===== src/rtl/entity_scan_ctrl.sv =====
// -----------------------------------------------------------------------------
// entity_scan_ctrl
//
// Walks an external entity table once per frame_start pulse and hands each
// entry downstream as a {type,row,col,index} record over a valid/ready link.
//
// Handshake: ent_valid is high only in PRESENT and the ent_* fields stay
// constant while it is high. A record is transferred on a rising edge where
// ent_valid && ent_ready. ent_ready is ignored in every other state.
//
// Table read timing: address_read_ent is registered here; the table returns
// data_read_ent one cycle after the address changes. FETCH is the cycle in
// which the table register loads, and LATCH samples the returned word.
//
// Ports
//   clk, rst_n        clock, asynchronous active-low reset
//   frame_start       one-cycle scan request (ignored and flagged while busy)
//   entities_number   number of valid table entries, sampled at scan start
//   address_read_ent  table address
//   data_read_ent     table word {type[20:18], row[17:9], col[8:0]}
//   ent_valid/ready   downstream record handshake
//   ent_type/row/col  captured record fields
//   ent_index         table address the record came from
//   busy              high in every state except IDLE
//   frame_done        one-cycle pulse at the end of a scan
//   ent_count         records transferred in the last completed scan
//   frame_overrun     sticky, set by frame_start while busy
//   state_dbg         current FSM state, for debug and checkers
//
// Build option: define ENT_SCAN_CLIP_EN to drop records whose row >= MAX_ROW
// or col >= MAX_COL instead of presenting them.
// -----------------------------------------------------------------------------
module entity_scan_ctrl #(
    parameter int MAX_ROW = 480,
    parameter int MAX_COL = 480
) (
    input  logic        clk,
    input  logic        rst_n,
    input  logic        frame_start,
    input  logic [7:0]  entities_number,
    output logic [7:0]  address_read_ent,
    input  logic [20:0] data_read_ent,
    output logic        ent_valid,
    input  logic        ent_ready,
    output logic [2:0]  ent_type,
    output logic [8:0]  ent_row,
    output logic [8:0]  ent_col,
    output logic [7:0]  ent_index,
    output logic        busy,
    output logic        frame_done,
    output logic [7:0]  ent_count,
    output logic        frame_overrun,
    output logic [2:0]  state_dbg
);

    typedef enum logic [2:0] {
        IDLE    = 3'd0,
        FETCH   = 3'd1,
        LATCH   = 3'd2,
        PRESENT = 3'd3,
        DONE    = 3'd4
    } state_t;

`ifdef ENT_SCAN_CLIP_EN
    localparam logic CLIP_EN = 1'b1;
`else
    localparam logic CLIP_EN = 1'b0;
`endif

    state_t     state, state_n;
    logic [7:0] n_reg;
    logic [7:0] counter;
    logic       last_entry;
    logic       off_screen;
    logic       skip;
    logic       xfer;

    // The current address is the last one when addr+1 reaches n_reg; the
    // extra bit keeps 255+1 from wrapping to 0.
    assign last_entry = ({1'b0, address_read_ent} + 9'd1) >= {1'b0, n_reg};

    assign off_screen = (int'(data_read_ent[17:9]) >= MAX_ROW) ||
                        (int'(data_read_ent[8:0])  >= MAX_COL);
    assign skip       = CLIP_EN && (state == LATCH) && off_screen;
    assign xfer       = (state == PRESENT) && ent_ready;

    assign ent_valid  = (state == PRESENT);
    assign busy       = (state != IDLE);
    assign frame_done = (state == DONE);
    assign state_dbg  = state;

    always_comb begin
        state_n = state;
        unique case (state)
            IDLE:    if (frame_start) state_n = (entities_number == 8'd0) ? DONE : FETCH;
            FETCH:   state_n = LATCH;
            LATCH:   begin
                if (skip) state_n = last_entry ? DONE : FETCH;
                else      state_n = PRESENT;
            end
            PRESENT: if (ent_ready) state_n = last_entry ? DONE : FETCH;
            DONE:    state_n = IDLE;
            default: state_n = IDLE;
        endcase
    end

    always_ff @(posedge clk or negedge rst_n) begin
        if (!rst_n) begin
            state <= IDLE;
        end else begin
            state <= state_n;
        end
    end

    always_ff @(posedge clk or negedge rst_n) begin
        if (!rst_n) begin
            address_read_ent <= 8'd0;
            n_reg            <= 8'd0;
            counter          <= 8'd0;
            ent_type         <= 3'd0;
            ent_row          <= 9'd0;
            ent_col          <= 9'd0;
            ent_index        <= 8'd0;
            ent_count        <= 8'd0;
            frame_overrun    <= 1'b0;
        end else begin
            // A request that arrives in any non-IDLE state (DONE included)
            // is dropped but remembered.
            if (state != IDLE && frame_start) frame_overrun <= 1'b1;

            if (state == IDLE && frame_start) begin
                n_reg            <= entities_number;
                address_read_ent <= 8'd0;
                counter          <= 8'd0;
                frame_overrun    <= 1'b0;
            end

            if (state == LATCH && !skip) begin
                ent_type  <= data_read_ent[20:18];
                ent_row   <= data_read_ent[17:9];
                ent_col   <= data_read_ent[8:0];
                ent_index <= address_read_ent;
            end

            if (xfer) counter <= counter + 8'd1;

            if ((xfer || skip) && !last_entry) address_read_ent <= address_read_ent + 8'd1;

            if (state == DONE) ent_count <= counter;
        end
    end

endmodule


===== config.mk =====
export PLATFORM = ihp-sg13g2
export DESIGN_NAME = entity_scan_ctrl
export DESIGN_NICKNAME = d
export VERILOG_FILES = /design/src/rtl/entity_scan_ctrl.sv
export SDC_FILE = /design/constraint.sdc
export NUM_CORES = 1
export LEC_CHECK = 0
export ABC_AREA = 1
export ABC_CLOCK_PERIOD_IN_PS = 3150
export BUFFER_PORTS_ARGS = -buffer_cell sg13g2_buf_4
export CAP_MARGIN = 10
export CORE_ASPECT_RATIO = 0.9
export CORE_MARGIN = 24
export CORE_UTILIZATION = 50
export CTS_BUF_LIST = sg13g2_buf_2 sg13g2_buf_4 sg13g2_buf_8
export DETAILED_ROUTE_END_ITERATION = 7
export GPL_TIMING_DRIVEN = 0
export PLACE_DENSITY = 0.75
export SLEW_MARGIN = 15
export SYNTH_ARGS = -nofsm -noshare
export SYNTH_HDL_FRONTEND = slang
export SYNTH_SLANG_ARGS = --single-unit

===== constraint.sdc =====
create_clock -name clk -period 3.15 [get_ports clk]
set_clock_uncertainty 0.05 [all_clocks]
set_input_delay 0.1575 -clock clk [delete_from_list [all_inputs] [get_ports clk]]
set_output_delay 0.1575 -clock clk [all_outputs]
set_load 0.05 [all_outputs]

Yosys cells after proc, flatten, opt, wreduce, memory -nomap -nowiden:

Cells that the tools add are included.

* register bits after elaboration: 65
* input bits: 33

* add/sub/neg operators: 3
* $lt $le $gt $ge: 1
* reductions and logical operators: 12
* eq/ne operators: 6
* mux-type cells: 10

Operator list (number)
* $mux W8: 3
* $add A8 B1 Y8 const B: 2
* $mux W3: 4
* $pmux W3 S4: 1
* $add A8 B1 Y9 const B: 1
* $ge A9 B8 Y1: 1
* $logic_not A8 Y1: 1
* $eq A3 B2 Y1 const B: 2
* $reduce_bool A2 Y1: 3
* $logic_and A1 B1 Y1: 4
* $eq A3 B1 Y1 const B: 1
* $eq A3 B3 Y1 const B: 1
* $logic_not A3 Y1: 1
* $reduce_bool A3 Y1: 1
* $mux W1: 2
* $ne A2 B1 Y1 const B: 1
* $ne A2 B2 Y1 const B: 1
* $reduce_and A2 Y1: 1
* $logic_not A1 Y1: 1

Longest topological paths before layout:

Gate-level depths: netlist of the first run.

* word-level depth: 5
* depth in mapped cells: 16
* mapped depth without buffers: 15

Worst setup path after synthesis of the first run:

OpenSTA, ideal clock, no wires.

* kind: register to register
* from: register state[1] (netlist: state_dbg[1])
* to: register counter[7]
* required time: 2.978 ns
* slack: 1.501 ns
* period minus slack after synthesis: 1.649 ns
* stages on the path, launching flop included: 10
* buffers on the path: 0
* data arrival time: 1.477 ns
* cell sequence: dfrbpq_1 > nand2_1 > nor2_1 > nand2_1 > nor3_1 > inv_1 > nor2_1 > inv_1 > nand3_1 > o21ai_1

* word-level cells in the longest chain between the ends: 3

RTL lines
* from (decl): RTL line 70 `state_t state, state_n;`
* from (signal assigned): RTL line 111 `state <= state_n;`
* $eq A3 B2 Y1 *
* net ent_valid: RTL line 43 `output logic ent_valid,`
* $logic_and A1 B1 Y1 *: RTL line 85 `assign xfer = (state == PRESENT) && ent_ready;`
* $mux W8 or $reduce_bool A2 Y1 (tied branches)
* to (signal assigned): RTL line 145 `if (xfer) counter <= counter + 8'd1;`
* to (decl): RTL line 72 `logic [7:0] counter;`

Mark *: on every way through the listed nets, which the timed path passes. The rest lies on a longest branch.
A chain may end at the register's enable or synchronous reset.

Final worst setup path of the first run:

* from: register address_read_ent[1]
* to: register address_read_ent[4]

* word-level cells in the longest chain between the ends: 5

RTL lines
* from (decl): RTL line 41 `output logic [7:0] address_read_ent,`
* from (signal assigned): RTL line 147 `if ((xfer || skip) && !last_entry) address_read_ent <= address_read_ent + 8'd1;`
* $add A8 B1 Y9: RTL line 80 `assign last_entry = ({1'b0, address_read_ent} + 9'd1) >= {1'b0, n_reg};`
* $ge A9 B8 Y1: RTL line 80
* $logic_not A1 Y1: RTL line 147
* $logic_and A1 B1 Y1: RTL line 147
* $mux W8 or $reduce_bool A2 Y1 (tied branches)

Parallel ways exist; a longest one is shown, timed or not.

==> results of run 1 <==
-- per-layer routing --
metal | part of all wire | track usage | routed length [µm]
Metal2 | 0.51 | 0.1816 | 6265
Metal3 | 0.47 | 0.1241 | 5802
Metal4 | 0.023 | 0.0001949 | 281
Metal5 | 0 | 0 | 0
-- worst max-delay path, stage by stage, from the launching register on --
cell	delay (ns)
dfrbpq_1	0.26
nand2_1	0.14
nor2b_1	0.13
nand2_1	0.13
xnor2_1	0.14
nor2_1	0.06
a21oi_1	0.07
nand2_1	0.06
nand2_1	0.04
nand2_2	0.06
nand3_1	0.05
buf_4	0.09
buf_1	0.23
nand3_1	0.14
nand2_2	0.04
-- synthesized netlist by cell type (all sizes together) --
cell type,count,area [µm²]
nand3,18,163.3
nand2,55,450.0
o21ai,10,90.72
buf,8,65.32
nand2b,5,56.25
a221oi,2,29.03
dfrbpq,65,3184
a22oi,1,10.85
nor2,32,235.9
mux2,26,471.7
a21oi,21,201.4
and3,1,12.70
nor4,2,21.77
inv,34,199.6
nor3,5,52.62
nor2b,3,27.22
nand4,1,10.89
xnor2,5,72.58
and2,1,9.072
-- through the flow --
step | utilization | hold WS (ns)
global route | 0.7471 | 0.006529
CTS | 0.7471 | 0.008575
floorplan | - | 0.2045
finish | 0.7471 | 0.01250
detailed placement | 0.6536 | 0.2410
global placement | 0.6395 | 0.2306
-- cell families (layout without fill, tap and decap cells) --
kind of cell           count (synthesis)  in the layout
AO/OA/AOI/OAI                         34             34
XOR/XNOR                               5              5
buffers and inverters                 42            208
flip-flops                            65             65
multiplexers                          26             26
AND/OR/NAND/NOR                      123            123
-- worst paths after layout --
kind                                       end  slack (ns)  depth (start not counted)
max                        address_read_ent[4]        1.33                         14
max in group asynchronous          ent_type[1]        2.38                          4
min in group asynchronous           ent_row[2]        0.11                          2
max reg2reg                address_read_ent[4]        1.33                         14
min                               state_dbg[1]        0.01                          3
min reg2reg                         counter[7]        0.24                          1
-- power breakdown --
group	internal (W)	switching (W)
Sequential	0.00157	0.000131
Combinational	0.000553	0.000810
Clock	0.000397	0.000251
-- timing repair --
action                                  CTS  global route
hold endpoints to repair                 30             0
hold buffers                             30             0
resized for setup                         0             0
setup buffers                             0             0
endpoints found under the setup margin    0             0
-- layout make-up --
cell class / count / area [µm²] / share of cell area
flip-flops and latches: 65 / 3184 / 0.4139
multi-input cells: 188 / 1916 / 0.2491
repair buffers: 134 / 1854 / 0.2410
clock buffers: 17 / 391.9 / 0.05094
inverters: 34 / 199.6 / 0.02594
clock inverters: 15 / 81.65 / 0.01061
plain buffers: 8 / 65.32 / 0.008491
==> impl_metrics.py, run 1 <==
metrics = {
    "timing": {
        "finalHoldViolCount": 0,
        "drv_fanout": 1,
        "timing.final.ws_setup_ns": 1.334,
        "relSlewSlack": 0.8763,
        "rsz0062_at_grt": "no",
        "setup_tns_ns": 0,
        "drv_slew": 0,
        "worstMarginPinSlew_ns": 0.3102,
        "fmaxAchievable_mhz": 550.6,
        "period_minus_slack_ns": 1.816,
        "finalCritPeriodShare": 0.5766,
        "setup_viol": 0,
    },
    "flow_run": {
        "maxCapViolations": 0,
    },
    "route": {
        "detail_route.wl_per_cell_um": 26.79,
        "drc_errors": 0,
        "via_per_inst": 5.518,
        "vias": 2544,
        "first_pass_iters": 4,
        "drtAntennaViolNets": 0,
        "wirelength_um": 12350,
        "drt-initial-drc-count": 199,
    },
    "final_layout": {
        "nets": 481,
        "area.growth.synth_to_final_pct": 43.39,
        "mostFrequentLayoutCells": "buf_4, dfrbpq_1, inv_1",
        "drive_gt1_frac": 0.2690,
        "final_common_cell": "buf_4",
        "finalInstanceArea_um2": 7693,
        "diodes": 0,
        "reg_top3": "ent_col: 9 flops, ent_row: 9 flops",
        "fillers": 410,
        "finalNonFillerCells": 461,
    },
    "synth": {
        "synth-xor-area-share": 0.01353,
        "synthMuxAreaShare": 0.08793,
        "synth.avg_cell_area_um2": 18.19,
        "yosysUniqueCellTypes": 27,
        "synth_compound_area_frac": 0.06188,
        "synth_comb_area_leader": "simple AND/OR/NAND/NOR gates",
        "syn-cell-area_um2": 5365,
        "yosys_warnings": 1,
        "syn-instance-count": 295,
        "ys_seq_area_frac": 0.5935,
        "syn_nets": 328,
        "ys_seq_elements": 65,
        "synthSimpleGateAreaFrac": 0.1938,
    },
    "worst_setup_path": {
        "r2r_start": "address_read_ent[1]",
        "crit_start": "address_read_ent[1]",
        "crit_type": "register to register",
        "arrival_ns": 1.98,
        "endpoint_kind": "register",
        "cp.required_ns": 3.31,
        "crit_path_start_kind": "register",
        "crit_fanout": 8,
    },
    "clocking": {
        "cts_tree": "done",
        "clock_sinks": 65,
        "insertion_delay_ns": 0.33,
        "cts_made_buffers": 17,
        "clkTransAtPathRegs_ns": 0.03,
        "cts_buffer_depth": 2,
        "cts_max_level": 4,
        "clock_tree.root_cell": "buf_4",
    },
    "grt": {
        "grt_pass1_vias": 2705,
        "overflow": 0,
        "grt_max_degree": 17,
        "grt_antenna_before_repair": 0,
        "grt_pass1_wl_um": 18990,
        "grtUsageTotal": 0.07509,
    },
    "placement": {
        "post_dp_cell_area_um2": 6730,
        "portBuffers": 84,
        "dp_hpwl_um": 8773,
        "dp.cells": 399,
        "routabilityCongestion": 0.5257,
        "pre_cts_ws_ns": 1.380,
    },
    "power": {
        "power.total_w": 0.003710,
        "ir_worst_vdd_v": 0.005447,
        "p_leak_nw": 238.1,
        "powerDensity_nw_per_um2": 482.3,
    },
    "die": {
        "placementRows": 25,
        "die_x_um": 157.2,
        "start_util": 0.5211,
        "ios": 85,
        "tap_cells": 0,
        "fp.coreArea_um2": 10300,
        "die_y_um": 146.3,
        "dieArea_um2": 22990,
    },
    "outcome": {
        "status": "finished with violations",
        "violations": "max-fanout violations",
    },
    "worst_hold_path": {
        "hold_path_class": "input port to register",
        "worstHoldStart": "ent_ready",
    },
}
Power figures use the tool's default switching activity.
==> run 2, diff against run 1 <==
- ABC_AREA: 1 -> 0
- ABC_CLOCK_PERIOD_IN_PS: 3150 -> 1600
- CORE_UTILIZATION: 50 -> 49
- PLACE_DENSITY: 0.75 -> 0.76
- clock period: 3.15 -> 1.6 ns (I/O delays scaled with it)
==> run 2 against run 1 <==
The flow finishes with violations (max-fanout violations, negative setup slack). Maximum frequency rose by 7.0%. First-iteration DRC count down 16%. Clock-buffer cell count unchanged. Wire length is 4.0% higher. Clock power rose by 98%. Die area rose by 3.6%. Synthesized area up 3.2%. Utilization about the same. Combinational power rose by 100%. Sequential power grew 93%. Synthesized cell count fell by 8.8%. Via count up 4.6%.
==> impl_metrics.py, run 2 <==
metrics = {
    "clocking": {
        "cts_buffer_depth": 2,
        "clock_sinks": 65,
        "cts_max_level": 4,
        "insertion_delay_ns": 0.33,
        "clkTransAtPathRegs_ns": 0.03,
        "cts_tree": "done",
        "clock_tree.root_cell": "buf_4",
        "cts_made_buffers": 17,
    },
    "route": {
        "wirelength_um": 12840,
        "detail_route.wl_per_cell_um": 27.62,
        "via_per_inst": 5.723,
        "first_pass_iters": 4,
        "drtAntennaViolNets": 0,
        "vias": 2661,
        "drt-initial-drc-count": 167,
        "drc_errors": 0,
    },
    "synth": {
        "netlist.area_leader.share": 0.5752,
        "syn-cell-area_um2": 5536,
        "synthTopCellsByCount": "dfrbpq_1, mux2_1, o21ai_1, nand2_1, inv_1",
        "ys_seq_area_frac": 0.5752,
        "synth_area_leader_cell": "dfrbpq_1",
        "synth.most_common_cell": "dfrbpq_1",
        "synth_flop_cell": "dfrbpq_1",
        "ys_seq_elements": 65,
        "syn-instance-count": 269,
        "yosys_warnings": 1,
        "yosys-top-cells-area": "dfrbpq_1, mux2_1, o21ai_1, nand2_1, a21o_1",
        "syn_nets": 302,
        "synth.avg_cell_area_um2": 20.58,
        "yosysUniqueCellTypes": 29,
    },
    "placement": {
        "post_dp_cell_area_um2": 6944,
        "pre_cts_ws_ns": -0.3772,
        "portBuffers": 84,
        "dp_hpwl_um": 9094,
        "routabilityCongestion": 0.5700,
    },
    "final_layout": {
        "fillers": 419,
        "drive_gt1_frac": 0.2796,
        "reg_top3": "ent_col: 9 flops, ent_row: 9 flops",
        "fin_util": 0.7473,
        "nets": 485,
        "area.growth.synth_to_final_pct": 48.38,
        "finalInstanceArea_um2": 8214,
        "diodes": 0,
        "mostFrequentLayoutCells": "buf_4, dfrbpq_1, mux2_1",
        "final_common_cell": "buf_4",
    },
    "grt": {
        "grtUsageTotal": 0.07554,
        "overflow": 0,
        "grt_pass1_wl_um": 19700,
        "grt_pass1_vias": 2785,
        "grt_max_degree": 17,
        "grt_antenna_before_repair": 0,
    },
    "power": {
        "ir_worst_vdd_v": 0.01319,
        "p_leak_nw": 259.8,
        "powerDensity_nw_per_um2": 887.9,
    },
    "die": {
        "die_x_um": 160.0,
        "die_y_um": 148.8,
        "fp.coreArea_um2": 10990,
        "dieArea_um2": 23820,
        "placementRows": 26,
        "start_util": 0.5036,
        "ios": 85,
        "tap_cells": 0,
    },
    "timing": {
        "drv_slew": 0,
        "worstMarginPinSlew_ns": 0.2651,
        "finalHoldViolCount": 0,
        "period_minus_slack_ns": 1.697,
        "rsz0062_at_grt": "yes",
        "timing.final.ws_setup_ns": -0.09721,
        "finalCritPeriodShare": 1.061,
        "drv_fanout": 1,
        "setup_tns_ns": -0.4505,
        "setup_viol": 8,
        "relSlewSlack": 0.8943,
        "fmaxAchievable_mhz": 589.2,
    },
    "worst_setup_path": {
        "crit_fanout": 7,
        "cp_cell_sequence": "buf_16 > and4_2 > buf_1 > nand2_2 > nand3_1 > nand4_1 > a21o_1 > a21o_2 > buf_8 > buf_16 > buf_1 > a21o_1 > o21ai_1",
        "critPathBufInv": 5,
        "arrival_ns": 1.85,
        "crit_path_start_kind": "register",
        "worst_path_largest_cell_delay_ns": 0.21,
        "cpLargestDelayFamily": "simple AND/OR/NAND/NOR gates",
        "critPathSlowestCell": "dfrbpq_2",
        "crit_type": "register to register",
        "endpoint_kind": "register",
        "cp.required_ns": 1.75,
    },
    "worst_hold_path": {
        "hold_path_class": "input port to asynchronous set/reset pin",
    },
    "flow_run": {
        "maxCapViolations": 0,
    },
    "outcome": {
        "status": "finished with violations",
        "violations": "max-fanout violations, negative setup slack",
    },
}
run 2: cell count changes after synthesis, sizes merged, moves of 6 or more:
cell,previous run,this run
a21o,0,11
a21oi,21,7
and2,1,7
inv,34,15
mux2,26,47
nand2,55,24
nand3,18,7
nor2,32,8
o21ai,10,25
run 2: worst register-to-register path, stage by stage, from the launching register on:
cell      delay, ns
dfrbpq_2       0.21
buf_16         0.08
and4_2         0.21
buf_1          0.10
nand2_2        0.07
nand3_1        0.06
nand4_1        0.13
a21o_1         0.15
a21o_2         0.14
buf_8          0.08
buf_16         0.07
buf_1          0.07
a21o_1         0.11
o21ai_1        0.04
run 2: cell type report:
type,instances,area (µm²),share of cell area
inverter,15,83.46,0.01016
clock buffer,17,391.9,0.04771
timing repair buffer,166,2221,0.2704
multi-input combinational,177,2125,0.2587
buffer,10,116.1,0.01414
clock inverter,15,81.65,0.009940
sequential,65,3195,0.3890
run 2: power by group:
part	internal, W	total [W]	switching, W
sequential	0.00299	0.00328	0.000298
clock	0.000781	0.00128	0.000494
combinational	0.00127	0.00273	0.00147
run 2: final timing paths:
check	from	end	slack (ns)	cells after the start
worst min-delay path	rst_n	ent_count[7]	0.20	3
worst min register to register	address_read_ent[7]	ent_index[7]	0.26	1
min in group clk	address_read_ent[7]	ent_index[7]	0.26	1
max in group asynchronous	rst_n	ent_row[3]	0.89	4
worst max-delay path	address_read_ent[2]	address_read_ent[1]	-0.1	13
worst max register to register	address_read_ent[2]	address_read_ent[1]	-0.1	13
run 2: logic make-up after synthesis:
group / share of synthesized area
buffers and inverters: 0.04425
and+or+nand+nor: 0.1275
xor gates and xnor gates: 0.01311
muxes: 0.1540
DFF: 0.5752
AOI/OAI and AO/OA: 0.08587
run 2: stage by stage:
stage,instances,hold WS (ns),total power [W]
detailed placement,377,0.2271,0.005782
global placement,353,0.2253,0.005674
floorplan,269,0.1270,0.004866
CTS,452,0.2147,0.007212
global route,465,0.2290,0.007630
finish,465,0.2044,0.007293
run 2: per-layer routing:
layer   wire length, µm  GRT usage  up-vias  share of wire
Metal5                0          0        -              0
Metal4              204   0.001738        0          0.016
Metal3             6012     0.1241       38           0.47
Metal2             6624     0.1839     1251           0.52
Metal1                -          -     1372              -
run 2: what timing repair did:
item | 4_1_cts | 5_1_grt
pin swaps | 11 | 6
hold endpoints to repair | 36 | 0
gates resized for setup | 20 | 3
hold buffers | 31 | 0
setup endpoints to repair | 17 | 16
setup buffers | 14 | 13
==> run 3, diff against run 2 <==
- ABC_AREA: 0 -> 1
- BUFFER_PORTS_ARGS: -buffer_cell sg13g2_buf_4 -> unset
- CORE_UTILIZATION: 49 -> 50
- DONT_BUFFER_PORTS: unset -> 1
- PLACE_DENSITY: 0.76 -> 0.68
==> run 3 against run 2 <==
The run still ends with max-fanout violations, negative setup slack unresolved. Power down 7.6%. Hold slack worse by 0.020 ns. Cell area down 19%. Highest routed layer is now Metal5.
==> impl_metrics.py, run 3 (synthesized netlist as in run 1, its figures left out) <==
metrics = {
    "timing": {
        "finalCritPeriodShare": 1.028,
        "drv_slew": 0,
        "period_minus_slack_ns": 1.645,
        "worstMarginPinSlew_ns": 0.3373,
        "drv_fanout": 2,
        "fmaxAchievable_mhz": 608.1,
        "finalHoldViolCount": 0,
        "timing.final.ws_setup_ns": -0.04456,
        "setup_viol": 8,
        "fin_hold_ws_ns": 0.1846,
        "setup_tns_ns": -0.3006,
        "rsz0062_at_grt": "yes",
        "relSlewSlack": 0.8655,
    },
    "clocking": {
        "insertion_delay_ns": 0.33,
        "cts_made_buffers": 17,
        "cts_buffer_depth": 2,
        "cts_tree": "done",
        "clkTransAtPathRegs_ns": 0.03,
        "clock_sinks": 65,
        "cts_max_level": 4,
        "clock_tree.root_cell": "buf_4",
    },
    "route": {
        "detail_route.wl_per_cell_um": 28.54,
        "vias": 2262,
        "drc_errors": 0,
        "first_pass_iters": 4,
        "via_per_inst": 5.921,
        "drtAntennaViolNets": 0,
        "drt-initial-drc-count": 138,
        "wirelength_um": 10900,
    },
    "outcome": {
        "status": "finished with violations",
        "violations": "max-fanout violations, negative setup slack",
    },
    "final_layout": {
        "fin_util": 0.6499,
        "fillers": 487,
        "reg_top3": "ent_col: 9 flops, ent_row: 9 flops",
        "seq_area_um2": 3197,
        "multi_input_area_um2": 1960,
        "mostFrequentLayoutCells": "dfrbpq_1, inv_1, nand2_1, dlygate4sd3_1, nor2_1",
        "drive_gt1_frac": 0.1754,
        "final_common_cell": "dfrbpq_1",
        "area.growth.synth_to_final_pct": 24.72,
        "diodes": 0,
        "nets": 402,
    },
    "placement": {
        "portBuffers": 0,
        "pre_cts_ws_ns": -0.4087,
        "dp_hpwl_um": 7581,
        "routabilityCongestion": 0.5350,
    },
    "die": {
        "fp.coreArea_um2": 10300,
        "tap_cells": 0,
        "start_util": 0.5211,
        "ios": 85,
        "die_x_um": 157.2,
        "placementRows": 25,
        "die_y_um": 146.3,
        "dieArea_um2": 22990,
    },
    "worst_hold_path": {
        "hold_path_class": "input port to register",
    },
    "worst_setup_path": {
        "crit_start": "address_read_ent[1]",
        "cp.required_ns": 1.76,
        "arrival_ns": 1.81,
        "cp-endpoint": "address_read_ent[3]",
        "critPathSlowestCell": "dfrbpq_2",
        "crit_type": "register to register",
        "reg2reg_slack_ns": -0.04,
        "cp_cell_sequence": "nand3_1 > nor3_2 > nand3_1 > nand2_2 > buf_1 > nand2b_1 > nand2_2 > a21oi_2 > nand3_1 > buf_4 > buf_16 > nand3_1 > nand2_2",
        "worst_path_largest_cell_delay_ns": 0.30,
        "path_common_cell": "nand3_1",
        "r2r_start": "address_read_ent[1]",
        "rr_endpoint": "address_read_ent[3]",
        "crit_path_start_kind": "register",
        "crit_fanout": 8,
        "endpoint_kind": "register",
        "rr_worst_depth": 13,
    },
    "grt": {
        "grtUsageTotal": 0.06656,
        "grt_pass1_vias": 2378,
        "grt_max_degree": 66,
        "grt_antenna_before_repair": 0,
        "overflow": 0,
        "grt_pass1_wl_um": 16620,
    },
    "power": {
        "power.total_w": 0.006737,
        "ir_worst_vdd_v": 0.01386,
        "p_leak_nw": 277.2,
        "powerDensity_nw_per_um2": 1007,
    },
    "flow_run": {
        "maxCapViolations": 0,
    },
}
-- run 3: cell count changes in the layout (fill, tap and decap cells not counted), moves of 12 or more --
cell / previous run / this run
nor2_1: 8 / 29
a21oi_1: 7 / 19
o21ai_1: 25 / 10
buf_4: 87 / 2
buf_1: 46 / 23
nand2_2: 3 / 23
inv_1: 29 / 46
mux2_1: 47 / 26
-- run 3: critical path: cells and delay by family, from the launching register on --
family          cells  cell delay [ns]
compound gates      1             0.04
buf+inv             3             0.26
flops               1             0.30
simple gates        9             0.86
-- run 3: routing by layer --
layer	up-vias	global-route usage	wire length, µm
Metal1	1176	-	-
Metal2	1040	0.1543	5407
Metal3	43	0.1133	5216
Metal4	3	0.002728	273
Metal5	-	0	4
-- run 3: worst min-delay path by stage --
stage	startpoint	to	slack, ns	depth (start not counted)
2_1_floorplan	rst_n	address_read_ent[0]	0.13	0
3_3_place_gp	entities_number[6]	n_reg[6]	0.14	2
3_5_place_dp	entities_number[5]	n_reg[5]	0.14	2
4_1_cts	rst_n	ent_count[1]	-0.19	0
5_1_grt	data_read_ent[8]	ent_col[8]	0.15	2
6_report	data_read_ent[8]	ent_col[8]	0.18	2
-- run 3: final cells by class --
cell class | instances | share of cell area
multi-input cells | 188 | 0.2928
flip-flops and latches | 65 | 0.4778
repair buffers | 56 | 0.1180
clock buffers | 17 | 0.05857
plain buffers | 7 | 0.007592
clock inverters | 15 | 0.01220
inverters | 34 | 0.03308
-- run 3: timing repair --
item / in CTS / in global routing
setup buffers: 11 / 6
hold buffers: 31 / 2
hold endpoints to repair: 104 / 65
resized for setup: 18 / 12
pin swaps: 9 / 10
endpoints found under the setup margin: 29 / 24
-- run 3: stage by stage --
step / cell area (µm²) / instances
floorplan: 5369 / 295
global placement: 5369 / 295
detailed placement: 5434 / 304
CTS: 6575 / 378
global route: 6692 / 382
finish: 6692 / 382
-- run 3: power by group --
group | total [W] | switching, W | internal [W]
registers | 0.00420 | 0.00110 | 0.00311
clock network | 0.00126 | 0.000474 | 0.000781
logic | 0.00128 | 0.000640 | 0.000639
